**config.mk**
```make
export PLATFORM = asap7
export DESIGN_NAME = trace_buffer
export DESIGN_NICKNAME = d
export VERILOG_FILES = /design/src/rtl/trace_buffer.sv
export SDC_FILE = /design/constraint.sdc
export NUM_CORES = 2
export LEC_CHECK = 0
export BUFFER_PORTS_ARGS = -buffer_cell BUFx3_ASAP7_75t_R
export CAP_MARGIN = 20
export CORE_ASPECT_RATIO = 1.4
export CORE_MARGIN = 1
export CORE_UTILIZATION = 36
export CORNER = BC
export CTS_CLUSTER_DIAMETER = 50
export CTS_CLUSTER_SIZE = 28
export DETAILED_ROUTE_END_ITERATION = 7
export PLACE_DENSITY_LB_ADDON = 0.15
export SLEW_MARGIN = 40
export SYNTH_ARGS = -nofsm -noshare
export SYNTH_HDL_FRONTEND = slang
export SYNTH_SLANG_ARGS = --single-unit
```
**constraint.sdc**
```tcl
# times in ps, capacitances in fF
create_clock -name Clk -period 445 [get_ports Clk]
set_input_delay 22.25 -clock Clk [delete_from_list [all_inputs] [get_ports Clk]]
set_output_delay 22.25 -clock Clk [all_outputs]
set_load 1 [all_outputs]
```
**src/rtl/trace_buffer.sv**
```systemverilog
// Instruction trace buffer: captures fetch-stage PC, instruction and event flags into a circular store.
// Latency: an entry written on edge N is visible at the head from cycle N+1; the read head is combinational from storage.
// Backpressure: a pop needs rd_ready_in. When full, FIFO mode drops the new entry and ring mode overwrites the oldest.
//
// Ports:
//   Clk, Rst_n                      clock (rising edge) and async active-low reset
//   enable_in, mode_ring_in         capture enable; 1 = ring (overwrite oldest), 0 = FIFO (drop newest)
//   pc_in, instr_in                 fetch-stage PC and instruction word
//   stall_IF_ID_in, flush_*_in      hazard flags that disqualify the instruction
//   interrupt_in .. return_int_in   event flags; any set event forces a capture
//   rd_ready_in / rd_valid_out      consumer handshake for the head entry
//   rd_pc_out, rd_instr_out         head entry payload
//   rd_flags_out                    {instr_valid, return_interrupt, unstacking, stacking, interrupt}
//   count_out, full_out, empty_out  occupancy
//   dropped_out                     saturating lost-entry counter
//   rd_time_out                     head timestamp, present only with TRACE_TIMESTAMP_EN defined
//
// Optional feature macro: TRACE_TIMESTAMP_EN adds a free-running 32-bit cycle stamp to every entry.

module trace_buffer #(
  parameter int PC_W    = 64,
  parameter int INSTR_W = 32,
  parameter int DEPTH   = 16
) (
  input  logic                       Clk,
  input  logic                       Rst_n,
  input  logic                       enable_in,
  input  logic                       mode_ring_in,
  input  logic [PC_W-1:0]            pc_in,
  input  logic [INSTR_W-1:0]         instr_in,
  input  logic                       stall_IF_ID_in,
  input  logic                       flush_ID_in,
  input  logic                       flush_EX_in,
  input  logic                       interrupt_in,
  input  logic                       stacking_in,
  input  logic                       unstacking_in,
  input  logic                       return_interrupt_in,
  input  logic                       rd_ready_in,
  output logic                       rd_valid_out,
  output logic [PC_W-1:0]            rd_pc_out,
  output logic [INSTR_W-1:0]         rd_instr_out,
  output logic [4:0]                 rd_flags_out,
  output logic [$clog2(DEPTH):0]     count_out,
  output logic                       full_out,
  output logic                       empty_out,
`ifdef TRACE_TIMESTAMP_EN
  output logic [31:0]                rd_time_out,
`endif
  output logic [15:0]                dropped_out
);

  localparam int AW = $clog2(DEPTH);
  localparam int CW = AW + 1;
  localparam logic [AW-1:0] PTR_ONE = AW'(1);
  localparam logic [CW-1:0] CNT_ONE = CW'(1);
  localparam logic [CW-1:0] CNT_MAX = CW'(DEPTH);

  // Storage is deliberately left unreset; only the pointers define validity.
  logic [PC_W-1:0]    pc_mem    [DEPTH];
  logic [INSTR_W-1:0] instr_mem [DEPTH];
  logic [4:0]         flags_mem [DEPTH];

  logic [AW-1:0] wr_ptr_q, wr_ptr_d;
  logic [AW-1:0] rd_ptr_q, rd_ptr_d;
  logic [CW-1:0] count_q, count_d;
  logic [15:0]   dropped_q, dropped_d;

  logic instr_valid;
  logic any_evt;
  logic wr_req;
  logic is_full;
  logic is_empty;
  logic pop;
  logic do_write;
  logic ovw;        // ring-mode overwrite of the oldest entry
  logic drop_inc;

  assign instr_valid = enable_in & ~stall_IF_ID_in & ~flush_ID_in & ~flush_EX_in;
  assign any_evt     = interrupt_in | stacking_in | unstacking_in | return_interrupt_in;
  assign wr_req      = enable_in & (instr_valid | any_evt);
  assign is_full     = (count_q == CNT_MAX);
  assign is_empty    = (count_q == '0);
  // Pop is qualified by registered occupancy only, so a same-cycle write is never bypassed.
  assign pop         = ~is_empty & rd_ready_in;

  always_comb begin
    wr_ptr_d  = wr_ptr_q;
    rd_ptr_d  = rd_ptr_q;
    count_d   = count_q;
    dropped_d = dropped_q;
    do_write  = 1'b0;
    ovw       = 1'b0;
    drop_inc  = 1'b0;

    if (wr_req) begin
      if (!is_full || pop) begin
        do_write = 1'b1;
        wr_ptr_d = wr_ptr_q + PTR_ONE;
      end else if (mode_ring_in) begin
        // Full ring: the write slot is the oldest slot, so both pointers move together.
        do_write = 1'b1;
        ovw      = 1'b1;
        drop_inc = 1'b1;
        wr_ptr_d = wr_ptr_q + PTR_ONE;
        rd_ptr_d = rd_ptr_q + PTR_ONE;
      end else begin
        drop_inc = 1'b1;
      end
    end

    if (pop) begin
      rd_ptr_d = rd_ptr_q + PTR_ONE;
    end

    if ((do_write && !ovw) && !pop) begin
      count_d = count_q + CNT_ONE;
    end else if (!(do_write && !ovw) && pop) begin
      count_d = count_q - CNT_ONE;
    end

    if (drop_inc && (dropped_q != 16'hFFFF)) begin
      dropped_d = dropped_q + 16'd1;
    end
  end

  always_ff @(posedge Clk or negedge Rst_n) begin
    if (!Rst_n) begin
      wr_ptr_q  <= '0;
      rd_ptr_q  <= '0;
      count_q   <= '0;
      dropped_q <= '0;
    end else begin
      wr_ptr_q  <= wr_ptr_d;
      rd_ptr_q  <= rd_ptr_d;
      count_q   <= count_d;
      dropped_q <= dropped_d;
    end
  end

  always_ff @(posedge Clk) begin
    if (do_write) begin
      pc_mem[wr_ptr_q]    <= pc_in;
      instr_mem[wr_ptr_q] <= instr_in;
      flags_mem[wr_ptr_q] <= {instr_valid, return_interrupt_in, unstacking_in,
                              stacking_in, interrupt_in};
    end
  end

`ifdef TRACE_TIMESTAMP_EN
  logic [31:0] ts_q;
  logic [31:0] ts_mem [DEPTH];

  always_ff @(posedge Clk or negedge Rst_n) begin
    if (!Rst_n) begin
      ts_q <= '0;
    end else begin
      ts_q <= ts_q + 32'd1;
    end
  end

  always_ff @(posedge Clk) begin
    if (do_write) begin
      ts_mem[wr_ptr_q] <= ts_q;
    end
  end

  assign rd_time_out = ts_mem[rd_ptr_q];
`endif

  assign rd_valid_out = ~is_empty;
  assign rd_pc_out    = pc_mem[rd_ptr_q];
  assign rd_instr_out = instr_mem[rd_ptr_q];
  assign rd_flags_out = flags_mem[rd_ptr_q];
  assign count_out    = count_q;
  assign full_out     = is_full;
  assign empty_out    = is_empty;
  assign dropped_out  = dropped_q;

endmodule

```
Yosys cells after proc, flatten, opt, wreduce, memory -nomap -nowiden
Memories as Yosys holds them, arrays and structs flattened.
Index checks and enable logic that the tools add are counted.
{"block": "word_totals", "input_bits": 108, "regBits": 29, "ram_bits": 1616, "word_cells": 61, "output_inout_bits": 125, "memories": 3}
{"block": "classes", "reduce_logical": 16, "n_eq_ne": 3, "n_bitwise": 13, "muxes": 17, "n_addsub": 5}
{"name": "pc_mem", "words": 16, "word_bits": 64, "rd": 1, "rd_ports_with_merged_regs": 0, "write_ports": 1, "line_no": "59", "rtl": "logic [PC_W-1:0] pc_mem [DEPTH];"}
{"name": "instr_mem", "words": 16, "word_bits": 32, "rd": 1, "rd_ports_with_merged_regs": 0, "write_ports": 1, "line_no": "60", "rtl": "logic [INSTR_W-1:0] instr_mem [DEPTH];"}
{"name": "flags_mem", "words": 16, "word_bits": 5, "rd": 1, "rd_ports_with_merged_regs": 0, "write_ports": 1, "line_no": "61", "rtl": "logic [4:0] flags_mem [DEPTH];"}
{"op": "$mux W4", "n": 6}
{"op": "$add A16 B1 Y16 const B", "n": 1}
{"op": "$ne A16 B16 Y1 const B", "n": 1}
{"op": "$mux W5", "n": 2}
{"op": "$mux W1", "n": 9}
{"op": "$add A4 B1 Y4 const B", "n": 2}
{"op": "$reduce_bool A2 Y1", "n": 4}
{"op": "$add A5 B1 Y5 const B", "n": 1}
{"op": "$and A1 B1 Y1", "n": 5}
{"op": "$eq A5 B5 Y1 const B", "n": 1}
{"op": "$logic_not A5 Y1", "n": 1}
{"op": "$sub A5 B1 Y5 const B", "n": 1}
{"op": "$logic_and A1 B1 Y1", "n": 4}
{"op": "$logic_not A1 Y1", "n": 4}
{"op": "$not A1 Y1", "n": 4}
{"op": "$or A1 B1 Y1", "n": 4}
{"op": "$reduce_and A3 Y1", "n": 1}
{"op": "$ne A2 B2 Y1 const B", "n": 1}
{"op": "$reduce_and A2 Y1", "n": 1}
{"op": "$logic_or A1 B1 Y1", "n": 1}

Logic depth before layout (Yosys ltp)
{"block": "logic_depth", "word_depth": 13, "ltp_mapped": 10, "mapped_depth_nobuf": 8}

Least setup slack after synthesis
OpenSTA, ideal clock, no wires.
{"block": "synth_path", "kind": "reg-to-reg", "from": "reg dropped_q[1] (netlist: dropped_out[1])", "to": "reg dropped_q[10] (netlist: dropped_out[10])", "period_less_slack_ps": 239.9, "setup_ps": 15.2, "path_buffers": 1, "required_ps": 429.8, "path_slack_ps": 205.1, "path_stages_with_launch": 8, "t_arrival_ps": 224.7, "cell_sequence": "DFFASRHQNx1 OR4x1 OR3x2 OR5x1 NAND2x2 BUFx6f OR4x2 XNOR2x1"}
{"block": "synth_between", "elab_chain_len": 2, "elab_cells_between_ends": 3, "classes_between": "add/sub (1); eq/ne (1); reduce/logical (1)"}
{"item": "from (decl)", "line_no": "66", "rtl": "logic [15:0] dropped_q, dropped_d;"}
{"item": "from (signal assigned)", "line_no": "136", "rtl": "dropped_q <= dropped_d;"}
{"item": "parallel branches: the longest is 2 deep, another holds $add A16 B1 Y16"}
Several ways; the timed one is not identified.
A chain may end at the register's enable or synchronous reset.

Worst setup path in the final report
{"block": "layout_path", "from": "reg rd_ptr_q[1]", "to": "out rd_pc_out[33]"}
{"block": "layout_between", "elab_chain_len": 1}
{"item": "from (decl)", "line_no": "64", "rtl": "logic [AW-1:0] rd_ptr_q, rd_ptr_d;"}
{"item": "from (signal assigned)", "line_no": "134", "rtl": "rd_ptr_q <= rd_ptr_d;"}
{"item": "$mem_v2 Z16 W64"}
{"item": "to (decl)", "line_no": "40", "rtl": "output logic [PC_W-1:0] rd_pc_out,"}
Every way passes these cells.

==> impl_metrics.csv <==
group,metric,value,unit
global_route,grt_overflow_total,0,
clock_tree,cts_root_buffer,"BUFx16f",
worst_setup_path,cp_max_fo,66,
detailed_routing,num_vias,76350,
floorplanning,die_w,49.20,um
layout,drive_above_1_share,27.12,%
synthesis,synth-simple-area-share,21.31,%
timing,layout_min_cycle_time,430.2,ps
placement,gp_congestion,0.5652,
synthesis,synth_comb_area_leader,"compound AO/OA/AOI/OAI gates",
clock_tree,cts_buffers,68,
layout,fin_nets,9303,
layout,syn_to_final_growth,6.350,%
clock_tree,cts_htree_levels,3,
worst_setup_path,crit_start,"rd_ptr_q[1]",
worst_setup_path,start_kind,"flop",
global_route,grt_pass1_vias,67080,
placement,dp_hpwl,18.77,mm
floorplanning,die-area,3350,um^2
floorplanning,row_count,244,
placement,post-place-cells,9110,
power_and_ir_drop,p_total,34.33,mW
detailed_routing,viasPerCell,7.778,
synthesis,synthFlopType,"DFFHQNx1",
global_route,grt_pass1_wl,42.53,mm
global_route,grt_max_degree,148,
worst_setup_path,crit_arrival,408,ps
placement,io_buffers,232,
clock_tree,cts_tree,"built",
clock_tree,clock-sinks,1645,
worst_setup_path,cp_common_cell,"BUFx3",
synthesis,async_flop_share,1.763,%
detailed_routing,ant_nets,0,
layout,final_cell_count_no_fill,9816,
synthesis,ys_seq_area_share,42.94,%
synthesis,synth_xor_area_share,0.2934,%
synthesis,synth_seq_cells,1645,
clock_tree,cts.clk_slew.worst_paths,16,ps
detailed_routing,routedWlPerCell,3.032,um
worst_setup_path,cpMaxStageDelayCell,"OA211x2",
synthesis,syn_area_per_cell,0.1280,um^2
clock_tree,cts_buffer_depth,3,
layout,antennaDiodeCount,0,
timing,finClkSkew,14.31,ps
detailed_routing,wl,29.76,mm
timing,slew_headroom,36.87,%
floorplanning,start_util,36.16,%
worst_setup_path,r2r_start,"count_out[2]",
worst_hold_path,hp-class,"input pin to flop",
timing,finalMaxSlewViolations,0,
worst_setup_path,required,423,ps
timing,fmax,2325,MHz
detailed_routing,drt-initial-drc-count,1428,
timing,post-route-period-util,96.66,%
power_and_ir_drop,leakage,725.6,nW
synthesis,synth.distinct_cells,38,
worst_setup_path,slowest_delay,69,ps
timing,rsz0062_at_grt,"false",
synthesis,yosysWarnings,1,
run_status,run_status,"complete, no violations",
worst_hold_path,min_from,"pc_in[19]",
synthesis,syn_area,1123,um^2
job,drv_cap,0,
timing,timing_hold_violations_final,0,
worst_setup_path,cp-end-kind,"output port",
power_and_ir_drop,powerDensity,28740,nW/um^2
timing,setup_tns,0,ps
worst_setup_path,path_cells,"BUFx3 > BUFx3 > BUFx3 > BUFx6f > OA211x2 > OR3x1 > AND3x1 > AO21x1 > BUFx3",
synthesis,synth_compound_area_share,25.73,%
power_and_ir_drop,vdd_drop_max,8.552,mV
detailed_routing,drc,0,
floorplanning,num_io_pins,233,
worst_setup_path,path_class,"flop to output port",
synthesis,synthCells,8774,
clock_tree,clock_latency,89,ps
detailed_routing,first_pass_iters,4,
synthesis,yosys.area_share.adder,0.01818,%
floorplanning,fp.dieH,68.08,um
global_route,grt_usage,10.26,%
floorplanning,core-area,3106,um^2
timing,worst_slew_pin_slew,202.0,ps
timing,setup_viol_count_final,0,
-- Yosys cell counts (6+ instances only) --
cell	number	area (um^2)
BUFx12f	75	19.68
OR4x1	6	0.6124
DFFHQNx1	1616	471.2
BUFx2	470	34.26
AND2x2	176	15.40
NAND2x1	575	50.30
OA211x2	595	69.40
OA21x2	158	16.13
INVx1	604	26.42
NOR2x1	1623	142.0
BUFx6f	86	12.54
BUFx3	163	14.26
OAI21x1	186	21.70
OR3x1	160	14.00
DFFASRHQNx1	29	10.99
AO21x1	1789	156.5
AO21x2	237	24.19
AND3x1	83	7.261
BUFx4f	13	1.516
OR2x2	71	6.211
XNOR2x2	14	2.245
AND4x1	11	1.123
XNOR2x1	6	1.050
-- area by class of cell --
cell class	count	area, um^2
clock buffers	76	31.30
inverters	604	26.54
flip-flops and latches	1645	482.2
multi-input cells	5715	532.4
well taps	611	17.82
tie cells	29	1.268
repair buffers	1131	101.6
fillers	14850	1911
clock inverters	5	1.166
-- kinds of logic after synthesis --
family,Yosys count
other,1
buffers and inverters,1413
adders and majority gates,1
xor gates and xnor gates,20
AOI/OAI and AO/OA,2973
and+or+nand+nor,2721
DFF,1645
-- sequential cells by signal (all words and copies together) (netlist names) --
name	count
wr_ptr_q	4
instr_mem	512
flags_mem	80
dropped_out	16
pc_mem	1024
rd_ptr_q	4
count_out	5
-- path summary, 6_finish.rpt --
kind	slack, ps	cells past startpoint	to
worst max-delay path	15	9	rd_pc_out[33]
worst min-delay path	18	5	pc_mem[4][19]
worst max register to register	101	8	instr_mem[14][21]
worst min register to register	44	1	dropped_out[15]
max in group asynchronous	386	8	rd_ptr_q[0]
min in group asynchronous	30	8	dropped_out[12]
-- timing repair --
action / in CTS / in global routing
gates resized for setup: 8 / 1
pin swaps: 7 / 6
setup buffers: 6 / 1
hold buffers: 604 / 0
endpoints found under the hold margin: 1674 / 0
cloned: 2 / 5
setup endpoints to repair: 65 / 36
-- metal layers --
| metal | GRT usage (%) | vias up | part of all wire (%) | wire length (um) |
|---|---|---|---|---|
| M1 | - | 29600 | - | - |
| M2 | 24.49 | 43580 | 41 | 12330 |
| M3 | 22.32 | 2964 | 51 | 15240 |
| M4 | 1.542 | 212 | 6.1 | 1816 |
| M5 | 1.079 | 0 | 1.3 | 374 |
| M6 | 0 | 0 | 0 | 0 |
| M7 | 0 | - | 0 | 0 |
-- power breakdown --
| group | total, mW | internal [mW] | switching (mW) |
|---|---|---|---|
| clock | 4.06 | 2.15 | 1.91 |
| sequential | 13.3 | 11.1 | 2.29 |
| combinational | 16.9 | 9.37 | 7.55 |
| total | 34.3 | 22.6 | 11.7 |
-- worst max-delay path, delay by kind of cell, from the launching register on --
| family | cells | cell delay, ps |
|---|---|---|
| buffers and inverters | 5 | 96 |
| AOI/OAI and AO/OA | 2 | 92 |
| DFF | 1 | 40 |
| and+or+nand+nor | 2 | 35 |
-- layout by cell type (no fill, tap or decap), types with 2 or more instances in the layout --
cell | synthesis | routed
AO21x2 | 237 | 238
CKINVDCx12 | 0 | 2
AND5x2 | 3 | 3
AND3x1 | 83 | 80
OAI21x1 | 186 | 186
OR3x2 | 4 | 4
OA211x2 | 595 | 595
OA21x2 | 158 | 158
OR4x1 | 6 | 6
OR5x1 | 2 | 2
XNOR2x1 | 6 | 6
DFFASRHQNx1 | 29 | 29
OR3x1 | 160 | 160
AND3x4 | 1 | 4
AND2x2 | 176 | 176
TIEHIx1 | 1 | 29
BUFx6f | 86 | 91
NOR2x1 | 1623 | 1623
BUFx16f | 0 | 17
XNOR2x2 | 14 | 14
INVx8 | 0 | 2
NAND2x1 | 575 | 575
BUFx24 | 0 | 75
BUFx2 | 470 | 609
BUFx12f | 75 | 2
INVx1 | 604 | 600
NAND2x2 | 2 | 2
DFFHQNx1 | 1616 | 1616
OR2x2 | 71 | 71
BUFx3 | 163 | 408
BUFx8 | 0 | 4
AO21x1 | 1789 | 1788
AND4x2 | 1 | 11
AOI21x1 | 4 | 4
INVx3 | 0 | 4
OR4x2 | 3 | 3
-- stage by stage --
step                setup WS, ps  util (%)  hold slack [ps]  area (um^2)
floorplan                  205.1         -            5.347         1124
global placement           65.60     35.76            31.27         1111
detailed placement         54.45     35.84            30.17         1113
CTS                       0.3662     38.34          0.04025         1191
global route              0.1405     38.46            9.358         1194
finish                     14.84     38.46            17.72         1194
No activity file was read; power rests on OpenSTA's default activity.
